## config.mk

```make
export PLATFORM = asap7
export DESIGN_NAME = mod_pc_sequencer_flat
export DESIGN_NICKNAME = d
export VERILOG_FILES = /design/src/rtl/mod_pc_sequencer_if.sv /design/src/rtl/mod_pc_sequencer.sv /design/src/flat_wrapper.sv
export SDC_FILE = /design/constraint.sdc
export NUM_CORES = 1
export LEC_CHECK = 0
export BUFFER_PORTS_ARGS = -buffer_cell BUFx3_ASAP7_75t_R
export CORE_AREA = 1 1 16.3 27.8
export CORNER = WC
export DETAILED_ROUTE_END_ITERATION = 10
export DIE_AREA = 0 0 17.3 28.8
export GPL_ROUTABILITY_DRIVEN = 0
export GPL_TIMING_DRIVEN = 0
export MAX_ROUTING_LAYER = M5
export PLACE_DENSITY = 0.85
export SETUP_SLACK_MARGIN = 5.0
export SKIP_LAST_GASP = 1
export SYNTH_ARGS = -nofsm -noshare
export SYNTH_HDL_FRONTEND = slang
export SYNTH_SLANG_ARGS = --single-unit
export TNS_END_PERCENT = 1
```

## constraint.sdc

```tcl
# times in ps, capacitances in fF
create_clock -name clk -period 1670 [get_ports clk]
set_input_delay 250.5 -clock clk [delete_from_list [all_inputs] [get_ports clk]]
set_output_delay 250.5 -clock clk [all_outputs]
set_load 5 [all_outputs]
```

## src/rtl/mod_pc_sequencer_if.sv

```systemverilog
// rtl/mod_pc_sequencer_if.sv - control/status bundle between the next-PC sequencer and its datapath
interface mod_pc_sequencer_if #(
    parameter int XLEN      = 32,
    parameter int RAS_DEPTH = 4
);
    localparam int CW = $clog2(RAS_DEPTH) + 1;

    logic            stall;
    logic [31:0]     instruction;
    logic            is_branch;
    logic            branch_cond;
    logic            is_j;
    logic            is_jal;
    logic            is_jr;
    logic [XLEN-1:0] rs_data;
    logic            exception;

    logic [XLEN-1:0] rg_pc;
    logic [XLEN-1:0] pc_plus4;
    logic [XLEN-1:0] link_address;
    logic [XLEN-1:0] epc;
    logic            addr_error;
    logic [XLEN-1:0] ras_pred;
    logic            ras_valid;
    logic            ras_mispredict;
    logic [CW-1:0]   ras_count;
    logic            ras_overflow;
    logic            ras_underflow;

    modport master (
        output stall, instruction, is_branch, branch_cond, is_j, is_jal, is_jr,
               rs_data, exception,
        input  rg_pc, pc_plus4, link_address, epc, addr_error, ras_pred, ras_valid,
               ras_mispredict, ras_count, ras_overflow, ras_underflow
    );

    modport slave (
        input  stall, instruction, is_branch, branch_cond, is_j, is_jal, is_jr,
               rs_data, exception,
        output rg_pc, pc_plus4, link_address, epc, addr_error, ras_pred, ras_valid,
               ras_mispredict, ras_count, ras_overflow, ras_underflow
    );
endinterface

```

## src/rtl/mod_pc_sequencer.sv

```systemverilog
// rtl/mod_pc_sequencer.sv - next-PC sequencer with EPC capture, JR alignment check and return-address stack
module mod_pc_sequencer #(
    parameter int          XLEN         = 32,
    parameter logic [31:0] RESET_VECTOR = 32'h0000_0000,
    parameter logic [31:0] EXC_VECTOR   = 32'h8000_0180,
    parameter int          RAS_DEPTH    = 4
) (
    input  logic              clk,
    input  logic              reset,
    mod_pc_sequencer_if.slave bus
);
    localparam int PW = $clog2(RAS_DEPTH);
    localparam int CW = PW + 1;
    localparam logic [XLEN-1:0] RST_PC  = XLEN'(RESET_VECTOR);
    localparam logic [XLEN-1:0] EXC_PC  = XLEN'(EXC_VECTOR);
    localparam logic [CW-1:0]   CNT_MAX = CW'(RAS_DEPTH);

    logic [XLEN-1:0] pc_q, pc_d;
    logic [XLEN-1:0] epc_q, epc_d;
    logic            ae_q, ae_d;
    logic            mp_q, mp_d;
    logic            ovf_q, ovf_d;
    logic            unf_q, unf_d;
    logic [XLEN-1:0] ras_q [RAS_DEPTH];
    logic [PW-1:0]   top_q, top_d;
    logic [CW-1:0]   cnt_q, cnt_d;
    logic            push;

    logic [XLEN-1:0] pc_plus4;
    logic [XLEN-1:0] jump_tgt;
    logic [XLEN-1:0] br_tgt;
    logic [XLEN-1:0] ras_pred;
    logic [PW-1:0]   top_m1;
    logic            ras_valid;
    logic            jr_ra;
    logic            jr_misaligned;
    logic            unused_opcode;

    assign pc_plus4      = pc_q + XLEN'(4);
    assign jump_tgt      = {pc_plus4[XLEN-1:28], bus.instruction[25:0], 2'b00};
    assign br_tgt        = pc_plus4 + {{(XLEN-18){bus.instruction[15]}}, bus.instruction[15:0], 2'b00};
    // top_q points at the next free slot, so the prediction lives one below it
    assign top_m1        = top_q - PW'(1);
    assign ras_valid     = (cnt_q != '0);
    assign ras_pred      = ras_valid ? ras_q[top_m1] : '0;
    assign jr_ra         = (bus.instruction[25:21] == 5'd31);
    assign jr_misaligned = (bus.rs_data[1:0] != 2'b00);
    assign unused_opcode = ^bus.instruction[31:26];

    always_comb begin
        pc_d  = pc_q;
        epc_d = epc_q;
        ae_d  = 1'b0;
        mp_d  = 1'b0;
        ovf_d = ovf_q;
        unf_d = unf_q;
        top_d = top_q;
        cnt_d = cnt_q;
        push  = 1'b0;
        if (bus.exception) begin
            pc_d  = EXC_PC;
            epc_d = pc_q;
        end else if (bus.stall) begin
            pc_d = pc_q;
        end else if (bus.is_jr && jr_misaligned) begin
            pc_d  = EXC_PC;
            epc_d = pc_q;
            ae_d  = 1'b1;
        end else if (bus.is_jr) begin
            pc_d = bus.rs_data;
            if (jr_ra) begin
                mp_d = !ras_valid || (bus.rs_data != ras_pred);
                if (ras_valid) begin
                    top_d = top_m1;
                    cnt_d = cnt_q - CW'(1);
                end else begin
                    unf_d = 1'b1;
                end
            end
        end else if (bus.is_j || bus.is_jal) begin
            pc_d = jump_tgt;
            if (bus.is_jal) begin
                // a full stack wraps onto its oldest entry
                push  = 1'b1;
                top_d = top_q + PW'(1);
                if (cnt_q == CNT_MAX) ovf_d = 1'b1;
                else                  cnt_d = cnt_q + CW'(1);
            end
        end else if (bus.is_branch && bus.branch_cond) begin
            pc_d = br_tgt;
        end else begin
            pc_d = pc_plus4;
        end
    end

    always_ff @(posedge clk or negedge reset) begin
        if (!reset) begin
            pc_q  <= RST_PC;
            epc_q <= '0;
            ae_q  <= 1'b0;
            mp_q  <= 1'b0;
            ovf_q <= 1'b0;
            unf_q <= 1'b0;
            top_q <= '0;
            cnt_q <= '0;
            for (int i = 0; i < RAS_DEPTH; i++) ras_q[i] <= '0;
        end else begin
            pc_q  <= pc_d;
            epc_q <= epc_d;
            ae_q  <= ae_d;
            mp_q  <= mp_d;
            ovf_q <= ovf_d;
            unf_q <= unf_d;
            top_q <= top_d;
            cnt_q <= cnt_d;
            if (push) ras_q[top_q] <= pc_plus4;
        end
    end

    assign bus.rg_pc          = pc_q;
    assign bus.pc_plus4       = pc_plus4;
    assign bus.link_address   = pc_plus4;
    assign bus.epc            = epc_q;
    assign bus.addr_error     = ae_q;
    assign bus.ras_pred       = ras_pred;
    assign bus.ras_valid      = ras_valid;
    assign bus.ras_mispredict = mp_q;
    assign bus.ras_count      = cnt_q;
    assign bus.ras_overflow   = ovf_q;
    assign bus.ras_underflow  = unf_q;
endmodule

```

## src/flat_wrapper.sv

```systemverilog
// flat-port wrapper written by rule: the top's interface ports become plain ports
module mod_pc_sequencer_flat 
#(
    parameter int          XLEN         = 32,
    parameter logic [31:0] RESET_VECTOR = 32'h0000_0000,
    parameter logic [31:0] EXC_VECTOR   = 32'h8000_0180,
    parameter int          RAS_DEPTH    = 4
)
  (clk, reset, bus_stall, bus_instruction, bus_is_branch, bus_branch_cond, bus_is_j, bus_is_jal, bus_is_jr, bus_rs_data, bus_exception, bus_rg_pc, bus_pc_plus4, bus_link_address, bus_epc, bus_addr_error, bus_ras_pred, bus_ras_valid, bus_ras_mispredict, bus_ras_count, bus_ras_overflow, bus_ras_underflow);
  mod_pc_sequencer_if #(.XLEN(XLEN), .RAS_DEPTH(RAS_DEPTH)) bus_i ();
  input  logic clk;
  input  logic reset;
  input wire logic [$bits(bus_i.stall)-1:0] bus_stall;
  input wire logic [$bits(bus_i.instruction)-1:0] bus_instruction;
  input wire logic [$bits(bus_i.is_branch)-1:0] bus_is_branch;
  input wire logic [$bits(bus_i.branch_cond)-1:0] bus_branch_cond;
  input wire logic [$bits(bus_i.is_j)-1:0] bus_is_j;
  input wire logic [$bits(bus_i.is_jal)-1:0] bus_is_jal;
  input wire logic [$bits(bus_i.is_jr)-1:0] bus_is_jr;
  input wire logic [$bits(bus_i.rs_data)-1:0] bus_rs_data;
  input wire logic [$bits(bus_i.exception)-1:0] bus_exception;
  output wire logic [$bits(bus_i.rg_pc)-1:0] bus_rg_pc;
  output wire logic [$bits(bus_i.pc_plus4)-1:0] bus_pc_plus4;
  output wire logic [$bits(bus_i.link_address)-1:0] bus_link_address;
  output wire logic [$bits(bus_i.epc)-1:0] bus_epc;
  output wire logic [$bits(bus_i.addr_error)-1:0] bus_addr_error;
  output wire logic [$bits(bus_i.ras_pred)-1:0] bus_ras_pred;
  output wire logic [$bits(bus_i.ras_valid)-1:0] bus_ras_valid;
  output wire logic [$bits(bus_i.ras_mispredict)-1:0] bus_ras_mispredict;
  output wire logic [$bits(bus_i.ras_count)-1:0] bus_ras_count;
  output wire logic [$bits(bus_i.ras_overflow)-1:0] bus_ras_overflow;
  output wire logic [$bits(bus_i.ras_underflow)-1:0] bus_ras_underflow;
  assign bus_i.stall = bus_stall;
  assign bus_i.instruction = bus_instruction;
  assign bus_i.is_branch = bus_is_branch;
  assign bus_i.branch_cond = bus_branch_cond;
  assign bus_i.is_j = bus_is_j;
  assign bus_i.is_jal = bus_is_jal;
  assign bus_i.is_jr = bus_is_jr;
  assign bus_i.rs_data = bus_rs_data;
  assign bus_i.exception = bus_exception;
  assign bus_rg_pc = bus_i.rg_pc;
  assign bus_pc_plus4 = bus_i.pc_plus4;
  assign bus_link_address = bus_i.link_address;
  assign bus_epc = bus_i.epc;
  assign bus_addr_error = bus_i.addr_error;
  assign bus_ras_pred = bus_i.ras_pred;
  assign bus_ras_valid = bus_i.ras_valid;
  assign bus_ras_mispredict = bus_i.ras_mispredict;
  assign bus_ras_count = bus_i.ras_count;
  assign bus_ras_overflow = bus_i.ras_overflow;
  assign bus_ras_underflow = bus_i.ras_underflow;
  mod_pc_sequencer #(.XLEN(XLEN), .RESET_VECTOR(RESET_VECTOR), .EXC_VECTOR(EXC_VECTOR), .RAS_DEPTH(RAS_DEPTH)) u_core (.clk(clk), .reset(reset), .bus(bus_i));
endmodule
```

==> metrics.txt, run 1 <==
post-route insts no fill 2284; Peak VDD IR 1.30 mV; status complete, no violations; Avg Cell Area, Syn 0.127 um2; sequential fraction of the synthesis area 34.5%; worst-margin pin slew 173 ps; drt wl/cell 2.84 um; DR vias 17768; initial core utilization 51.6%; post-synthesis cell type count 49; Residual DRC 0; Die X 17.3 um; startpoint types flop; first-pass GRT wire length 9.41 mm; Post-CTS Resized 0; Std-Cell Core Area 403 um2; Vias/cell 7.78; clk slew on worst S/H paths 21 ps; initial drt markers 447; number of max-cap violations 0; Clock Skews 12.9 ps; worst skew pair latency 122 ps; CTS H-tree lvls 4; die area 498 um2; post-CTS setup buffers 0; Hold WC Path Type flop to flop; post-DP HPWL 5.20 mm; gr usage total 20.0%; final setup violating endpoints 0; RSZ-0062 raised after global routing false; WL final 6.48 mm; CTS tree done; Core Rows 98; port buffer count 222; CP required 1420 ps; Tmin final 1131 ps; worst-path fanout max 10; Crit. End Element output port; Pwr Density 2290 nW/um2; # diodes 0; remaining global-route overflow 0; Synth Cell Area 208 um2; Slew headroom 45.8%; ys async rst share 100%; final slew viol count 0; reg2reg setup slack 597 ps; CTS Hold Buffers Added 0; cell count after placement 2252; leak pwr 2840 nW; final antenna-violating net count 0; Final Hold Viols 0; Critical Path AT 881 ps; Setup CP Type flop to output port; number of buffers created by CTS 17; vias in the first global route 16351; synthesis-stage register bit count 189; largest net degree at the start of global routing 61; clk buf depth 2; synthesis-to-finish area growth 20.6%; share of cells above drive strength 1 42.3%; Ports 241; clk sinks 189; Cells after Synth 1634; Final period util 67.7%; setup TNS 0 ps; Initial DRT Pass Iterations 4; Root Buffer BUFx8; Peak Freq 884 MHz; Die Ht 28.8 um; synth warn 1; ys flop type DFFASRHQNx1; Layout Nets 2150
power by group:
| group | internal (mW) | switching (mW) | leakage, nW | total [mW] |
|---|---|---|---|---|
| registers | 0.128 | 0.0197 | 421 | 0.148 |
| clock network | 0.0670 | 0.0455 | 154 | 0.113 |
| logic | 0.147 | 0.163 | 2270 | 0.313 |
registers in the layout, summed over array words and instances, names as in the netlist:
register / cells
u_core.bus.epc: 30
u_core.bus.ras_mispredict: 1
u_core.ras_q: 120
u_core.bus.ras_underflow: 1
u_core.top_q: 2
u_core.bus.ras_count: 3
u_core.bus.addr_error: 1
u_core.bus.ras_overflow: 1
u_core.bus.rg_pc: 30
worst paths after layout:
path	start	to	cells after the start
setup / recovery	u_core.bus.rg_pc[2]	bus_pc_plus4[31]	11
hold / removal	u_core.bus.ras_overflow	u_core.bus.ras_overflow	1
setup reg to reg	u_core.bus.rg_pc[2]	u_core.bus.rg_pc[27]	17
hold reg to reg	u_core.bus.ras_overflow	u_core.bus.ras_overflow	1
max in group asynchronous	reset	u_core.ras_q[55]	3
min in group asynchronous	reset	u_core.ras_q[101]	1
cell usage in the layout (no fill, tap or decap), types with 17 or more instances in the layout:
| master | n |
|---|---|
| BUFx2 | 177 |
| TIEHIx1 | 189 |
| AND2x2 | 85 |
| XNOR2x2 | 52 |
| AO221x1 | 26 |
| OA211x2 | 85 |
| AND3x1 | 28 |
| BUFx3 | 229 |
| OAI21x1 | 18 |
| XOR2x2 | 21 |
| OR2x2 | 36 |
| INVx1 | 181 |
| NOR2x1 | 87 |
| OA21x2 | 122 |
| AO21x1 | 167 |
| OR4x1 | 26 |
| OR3x1 | 43 |
| DFFASRHQNx1 | 189 |
| NAND2x1 | 133 |
| AO32x1 | 17 |
metrics by stage:
stage / hold WS (ps) / power, mW / util (%) / area [um2] / worst slack, ps
after floorplan: 78.2 / 0.380 / - / 217 / 724
after detailed placement: 82.1 / 0.457 / 60.3 / 243 / 626
after global routing: 83.8 / 0.586 / 62.3 / 251 / 523
after global placement: 81.9 / 0.454 / 60.0 / 242 / 640
after CTS: 81.9 / 0.570 / 62.3 / 251 / 546
final: 81.8 / 0.573 / 62.3 / 251 / 539
metal layers:
metal  track usage (%)  wire length [um]  part of all wire (%)  vias up
M7                   -                 0                     0        -
M6                   -                 0                     0        0
M5                7.40               518                   8.0        0
M4                3.47               914                    14      335
M3                34.4              3380                    52     1856
M2                29.3              1680                    26     9399
M1                   -                 -                     -     6178
critical path, stage by stage (launching register included):
cell	delay, ps
DFFASRHQNx1	138
OR5x1	85
BUFx6f	38
BUFx12f	32
OR3x1	77
OR3x1	87
OR3x1	63
OR2x2	50
NOR2x1	23
XNOR2x2	79
BUFx2	41
BUFx3	35
area by class of cell:
type	instances	area [um2]
flip-flops and latches	189	71.6
well taps	196	5.72
multi-input cells	1072	114
inverters	186	8.27
tie cells	199	8.70
clock buffers	25	6.52
repair buffers	225	20.8
plain buffers	185	13.9
fillers	2053	152
clock inverters	7	1.22
synth_stat cells (5+ instances only):
library cell    n  area (um2)
AND5x1          5       0.583
AO21x1        167        14.6
AOI211x1        6        1.05
AOI21x1        13        1.52
XNOR2x2        52        8.34
MAJx2           6       0.787
OAI22x1         6       0.875
AND3x1         28        2.45
NAND3x1         5       0.802
OR3x1          43        3.76
AO221x1        26        3.79
DFFASRHQNx1   189        71.6
OA21x2        122        12.5
XOR2x2         21        3.37
NAND2x1       133        11.6
OR4x1          26        2.65
AO31x2          5        1.17
BUFx3           8       0.700
BUFx2         174        12.7
OA211x2        85        9.91
NOR3x1          8        1.28
AND2x2         85        7.44
AND4x1         13        1.33
OA31x2          9        1.97
OR2x2          36        3.15
AO22x1          7       0.919
AOI22x1        13        1.90
AO32x1         17        1.98
OR5x1           9        1.05
NOR2x1         87        7.61
INVx1         181        7.92
OAI21x1        18        2.10
logic make-up after synthesis:
family	after synthesis	share of synthesized area [%]
buffers and inverters	371	10.7
other	2	0.0421
adders and majority gates	8	0.575
AOI/OAI and AO/OA	507	27.1
xor gates and xnor gates	77	5.97
and+or+nand+nor	480	21.2
DFF	189	34.5
Note: power is estimated with default switching activity, not from simulation.
==> run 2, diff against run 1 <==
--- a/config.mk
+++ b/config.mk
@@ -13,7 +13,7 @@
 export GPL_ROUTABILITY_DRIVEN = 0
 export GPL_TIMING_DRIVEN = 0
 export MAX_ROUTING_LAYER = M5
-export PLACE_DENSITY = 0.85
+export PLACE_DENSITY = 0.88
 export SETUP_SLACK_MARGIN = 5.0
 export SKIP_LAST_GASP = 1
 export SYNTH_ARGS = -nofsm -noshare
==> constraint.sdc (replaced) <==
# times in ps, capacitances in fF
create_clock -name clk -period 905 [get_ports clk]
set_input_delay 135.75 -clock clk [delete_from_list [all_inputs] [get_ports clk]]
set_output_delay 135.75 -clock clk [all_outputs]
set_load 5 [all_outputs]
==> run 2 against run 1 <==
The run now ends with negative setup slack unresolved. Final area grew 0.91%. Setup slack lost 550 ps. Critical endpoint is now u_core.bus.rg_pc[31]. Wire length grew 1.4%. Register-to-register slack lost 610 ps. Via count grew 1.3%.
==> metrics.txt, run 2 (synthesized netlist as in run 1, its figures left out) <==
worst-path fanout max 10 (unchanged); Tmin final 913 ps; Critical Path AT 991 ps (+111 ps); status finished, violations left; gr usage total 20.3% (+0.25 points); Vias/cell 7.78 (about the same); worst skew pair latency 122 ps (about the same); startpoint types flop; M3 usage 34.6% (+0.16 points); final setup violating endpoints 7 (+7); largest net degree at the start of global routing 74 (+21%); WL final 6.57 mm (+1.4%); initial core utilization 51.6% (unchanged); most common cell after layout, fill and taps aside BUFx3; Biggest register u_core.ras_q; Crit. End Element flop; cell count after placement 2251 (-0.044%); final antenna-violating net count 0 (unchanged); port buffer count 222 (unchanged); number of max-cap violations 0 (unchanged); Ports 241 (unchanged); Peak Freq 1090 MHz; Layout Nets 2180 (+1.4%); final slew viol count 0 (unchanged); Pwr Density 4130 nW/um2 (+81%); first-pass GRT wire length 9.53 mm (+1.3%); RR Endpoint u_core.bus.rg_pc[31]; Slew headroom 48.9% (+3.1 points); # diodes 0 (unchanged); remaining global-route overflow 0 (unchanged); critical path, cell by cell BUFx6f > OR5x1 > BUFx6f > BUFx2 > OR4x2 > XNOR2x2 > INVx5 > AND4x1 > OA211x2 > AND3x1 > AO211x2 > AND5x2 > NOR3x1 > OR3x1 > AOI22x1; Hold WC Path Type input pin to async pin; CTS H-tree lvls 4 (unchanged); Residual DRC 0 (unchanged); Die Ht 28.8 um (unchanged); Std-Cell Core Area 403 um2 (unchanged); clk buf depth 2 (unchanged); leak pwr 2890 nW (+1.6%); CTS tree done; Die X 17.3 um (unchanged); Final WS setup -8.42 ps (-547 ps); reg2reg path depth 15 (-2); worst r2r src u_core.bus.rg_pc[3]; dpl ws -106 ps (-732 ps); number of buffers created by CTS 17 (unchanged); vias in the first global route 16512 (+0.98%); worst-margin pin slew 164 ps (-9.76 ps); failing checks negative setup slack; share of cells above drive strength 1 43.5% (+1.2 points); Max stage delay on crit path 92 ps (-46 ps); Clock Skews 13.5 ps (+0.621 ps); cell area after layout 253 um2 (+0.91%); Root Buffer BUFx8; RSZ-0062 raised after global routing true; M4 Use GR 4.08% (+0.61 points); most frequent cells in the layout 229 x BUFx3, 201 x BUFx2, 189 x DFFASRHQNx1, 189 x TIEHIx1, 180 x INVx1; die area 498 um2 (unchanged); post-DP HPWL 5.18 mm (-0.40%); Post-DP Area 243 um2 (about the same); Peak VDD IR 2.36 mV (+81%); worst hold margin 36.1 ps (-45.8 ps); DR vias 17996 (+1.3%); busiest grt layer M3; post-route insts no fill 2313 (+1.3%); reg2reg setup slack -8 ps (-606 ps); Slowest cell on crit path OR4x2; initial drt markers 549 (+23%); total power 1.04 mW (+82%); setup TNS -36.1 ps (-36.1 ps); Setup CP Type flop to flop; drt wl/cell 2.84 um (about the same); clk sinks 189 (unchanged); clk slew on worst S/H paths 22 ps (about the same); Final Hold Viols 0 (unchanged); synthesis-to-finish area growth 21.7%; Initial DRT Pass Iterations 4 (unchanged); M2 GRT Util 29.4% (+0.066 points); Final period util 101%; CP dominant cell by count BUFx6f; post-layout util 62.8% (+0.56 points); number of flip-flops under the largest register name 120 (unchanged); Fillers 2056 (+0.15%); Core Rows 98 (unchanged); CP required 983 ps (-436 ps)
-- run 2: how the worst max path moves through the flow --
stage                                   start                    to  cells past startpoint
final                     u_core.bus.rg_pc[3]  u_core.bus.rg_pc[31]                     15
after global routing      u_core.bus.rg_pc[3]      bus_pc_plus4[31]                     12
after CTS                 u_core.bus.rg_pc[6]      bus_pc_plus4[31]                     12
after detailed placement  u_core.bus.rg_pc[2]  u_core.bus.rg_pc[27]                     17
after global placement    u_core.bus.rg_pc[2]  u_core.bus.rg_pc[27]                     17
after floorplan           u_core.bus.rg_pc[2]  u_core.bus.rg_pc[27]                     17
-- run 2: repair_timing --
| item | in CTS | in global routing |
|---|---|---|
| setup endpoints to repair | 29 | 21 |
| resized for setup | 6 | 12 |
| cloned | 0 | 0 |
| setup buffers | 18 | 13 |
| hold buffers | 0 | 0 |
| endpoints found under the hold margin | 0 | 0 |
| pin swaps | 8 | 9 |
-- run 2: cell type report --
class                   count  area, um2  area share, %
plain buffers             185       14.2           5.60
clock buffers              21       5.70           2.25
clock inverters            10       1.44          0.570
inverters                 186       8.30           3.28
multi-input cells        1072        115           45.3
flip-flops and latches    189       71.6           28.3
well taps                 196       5.72           2.26
tie cells                 199       8.70           3.44
repair buffers            255       22.8           9.03
-- run 2: metal layers --
metal / part of all wire [%] / wire length (um)
M3: 52 / 3440
M6: 0 / 0
M7: 0 / 0
M4: 15 / 984
M2: 25 / 1660
M5: 7.5 / 495
-- run 2: power breakdown --
part	internal [mW]	total, mW	leakage (nW)	switching (mW)
clock	0.110	0.194	140	0.0840
combinational	0.273	0.578	2330	0.303
sequential	0.235	0.272	421	0.0366
-- run 2: worst max-delay path: cells and delay by family (launching register included) --
kind | cells | cell delay (ps)
AOI/OAI and AO/OA | 3 | 126
buffers and inverters | 4 | 153
and+or+nand+nor | 7 | 418
xor gates and xnor gates | 1 | 71
DFF | 1 | 92
==> run 3, diff against run 2 <==
--- a/config.mk
+++ b/config.mk
@@ -13,8 +13,9 @@
 export GPL_ROUTABILITY_DRIVEN = 0
 export GPL_TIMING_DRIVEN = 0
 export MAX_ROUTING_LAYER = M5
-export PLACE_DENSITY = 0.88
+export PLACE_DENSITY = 0.85
 export SETUP_SLACK_MARGIN = 5.0
+export SKIP_CTS_REPAIR_TIMING = 1
 export SKIP_LAST_GASP = 1
 export SYNTH_ARGS = -nofsm -noshare
 export SYNTH_HDL_FRONTEND = slang
==> constraint.sdc (replaced) <==
# times in ps, capacitances in fF
create_clock -name clk -period 1000 [get_ports clk]
set_input_delay 150 -clock clk [delete_from_list [all_inputs] [get_ports clk]]
set_output_delay 150 -clock clk [all_outputs]
set_load 5 [all_outputs]
==> run 3 against run 2 <==
The run now ends clean. Clock skew is 0.51 ps lower. Via count is 0.22% lower. Worst hold slack worse by 4.4 ps. Count of clock-buffer cells in the layout is 4 higher. Setup slack better by 25 ps. Register-to-register slack better by 29 ps. Die area stayed put. Sequential share of layout area is 0.18 points higher. Critical path type is now flop to output port. Largest power group unchanged.
==> metrics.txt, run 3 (synthesized netlist as in run 1, its figures left out) <==
vias in the first global route 16351 (-0.98%); Die Ht 28.8 um (unchanged); RR Endpoint u_core.bus.rg_pc[23]; port buffer count 222 (unchanged); Ports 241 (unchanged); Pwr Density 3800 nW/um2 (-7.9%); drt wl/cell 2.84 um (about the same); Clk pwr share 19.6% (+1.0 points); final slew viol count 0 (unchanged); Die X 17.3 um (unchanged); Switch Pwr 0.383 mW (-9.7%); Crit. End Element output port; clk slew on worst S/H paths 21 ps (about the same); Fillers 2050 (-0.29%); Core Rows 98 (unchanged); final setup violating endpoints 0 (-7); most common cell after layout, fill and taps aside BUFx3; Peak Freq 1020 MHz; M4 wire len 884 um (-10%); worst r2r src u_core.bus.rg_pc[2]; Vias/cell 7.83 (+0.65%); CP required 850 ps (-133 ps); number of buffers created by CTS 17 (unchanged); number of max-cap violations 0 (unchanged); final antenna-violating net count 0 (unchanged); area of the multi-input gates 114 um2 (-0.47%); leak pwr 2860 nW (-1.1%); clk buf depth 2 (unchanged); Tmin final 983 ps; CTS tree done; cell count after placement 2252 (+0.044%); sequential share of power 25.8% (-0.3 points); Setup CP Type flop to output port; Residual DRC 0 (unchanged); initial core utilization 51.6% (unchanged); Hold WC Path Type input pin to async pin; remaining global-route overflow 0 (unchanged); total power 0.957 mW (-8.4%); die area 498 um2 (unchanged); share of cells above drive strength 1 42.6% (-0.87 points); number of flip-flops under the largest register name 120 (unchanged); Clock Skews 13.0 ps (-0.514 ps); cell area after layout 252 um2 (-0.62%); wire length on M2 1.72 mm (+3.7%); Critical Path End bus_pc_plus4[31]; Slew headroom 46.4% (-2.5 points); Final Hold Viols 0 (unchanged); WL final 6.51 mm (-0.94%); Root Buffer BUFx8; Peak VDD IR 2.17 mV (-8.1%); Final period util 98.3%; worst skew pair latency 122 ps (about the same); WL M3 3.45 mm (+0.47%); RSZ-0062 raised after global routing true; Layout Nets 2159 (-0.96%); Comb pwr share 54.6% (-0.7 points); CTS H-tree lvls 4 (unchanged); CP Launch Point u_core.bus.rg_pc[8]; P_int 0.571 mW (-7.7%); synthesis-to-finish area growth 21.0%; Std-Cell Core Area 403 um2 (unchanged); DR vias 17957 (-0.22%); post-route insts no fill 2293 (-0.86%); post-DP HPWL 5.20 mm (+0.41%); Post-DP Area 243 um2 (about the same); worst-margin pin slew 171 ps (+7.86 ps); post-layout util 62.4% (-0.39 points); reg2reg setup slack 20 ps (+29 ps); Biggest register u_core.ras_q; Initial DRT Pass Iterations 4 (unchanged); most frequent cells in the layout 231 x BUFx3, 189 x DFFASRHQNx1, 189 x TIEHIx1; largest net degree at the start of global routing 61 (-18%); Critical Path AT 833 ps (-159 ps); gr usage total 20.0% (-0.25 points); switching share of power 40.0% (-0.53 points); reg2reg path depth 17 (+2); startpoint types flop; status complete, no violations; FF+latch area 71.6 um2 (unchanged); clk sinks 189 (unchanged); initial drt markers 445 (-19%); first-pass GRT wire length 9.41 mm (-1.2%); worst-path fanout max 10 (unchanged); # diodes 0 (unchanged)
run 3: worst max-delay path: stages (launching register included):
cell and delay [ps]:
DFFASRHQNx1 85, BUFx3 47, OR4x1 90, BUFx3 59, OR3x2 80, OR3x2 66
OR3x1 53, OR2x2 49, NOR2x1 24, XNOR2x2 75, BUFx2 39, BUFx3 35
run 3: final cells by class:
class / instances / area share [%]
multi-input cells: 1072 / 45.3
flip-flops and latches: 189 / 28.5
repair buffers: 234 / 8.54
plain buffers: 185 / 5.55
tie cells: 199 / 3.46
inverters: 186 / 3.29
clock buffers: 25 / 2.59
well taps: 196 / 2.27
clock inverters: 7 / 0.487
run 3: worst min-delay path by stage:
| stage | cells after the start | to | slack [ps] |
|---|---|---|---|
| floorplan | 1 | u_core.bus.ras_overflow | 78 |
| global placement | 1 | u_core.bus.ras_overflow | 82 |
| detailed placement | 1 | u_core.bus.ras_overflow | 82 |
| CTS | 1 | u_core.ras_q[101] | 33 |
| global route | 1 | u_core.ras_q[101] | 30 |
| finish | 1 | u_core.ras_q[101] | 32 |
run 3: stage by stage:
step,hold WS [ps],setup WS (ps),TNS [ps]
6_report,31.7,17.0,0
5_1_grt,30.3,1.34,0
4_1_cts,33.0,-57.4,-176
3_5_place_dp,82.1,-44.2,-112
3_3_place_gp,81.9,-29.6,-56.8
2_1_floorplan,78.2,54.2,0
run 3: layer usage:
| metal | share of wire (%) | GRT usage [%] |
|---|---|---|
| M4 | 14 | 3.47 |
| M3 | 53 | 34.4 |
| M7 | 0 | - |
| M6 | 0 | - |
| M2 | 26 | 29.3 |
| M5 | 7.0 | 7.40 |
run 3: power groups by stage:
stage | Clock (mW) | Combinational, mW | Sequential [mW]
final | 0.188 | 0.522 | 0.246
after global routing | 0.193 | 0.536 | 0.249
after CTS | 0.188 | 0.516 | 0.246
after detailed placement | 0 | 0.513 | 0.248
after global placement | 0 | 0.508 | 0.248
after floorplan | 0 | 0.389 | 0.245
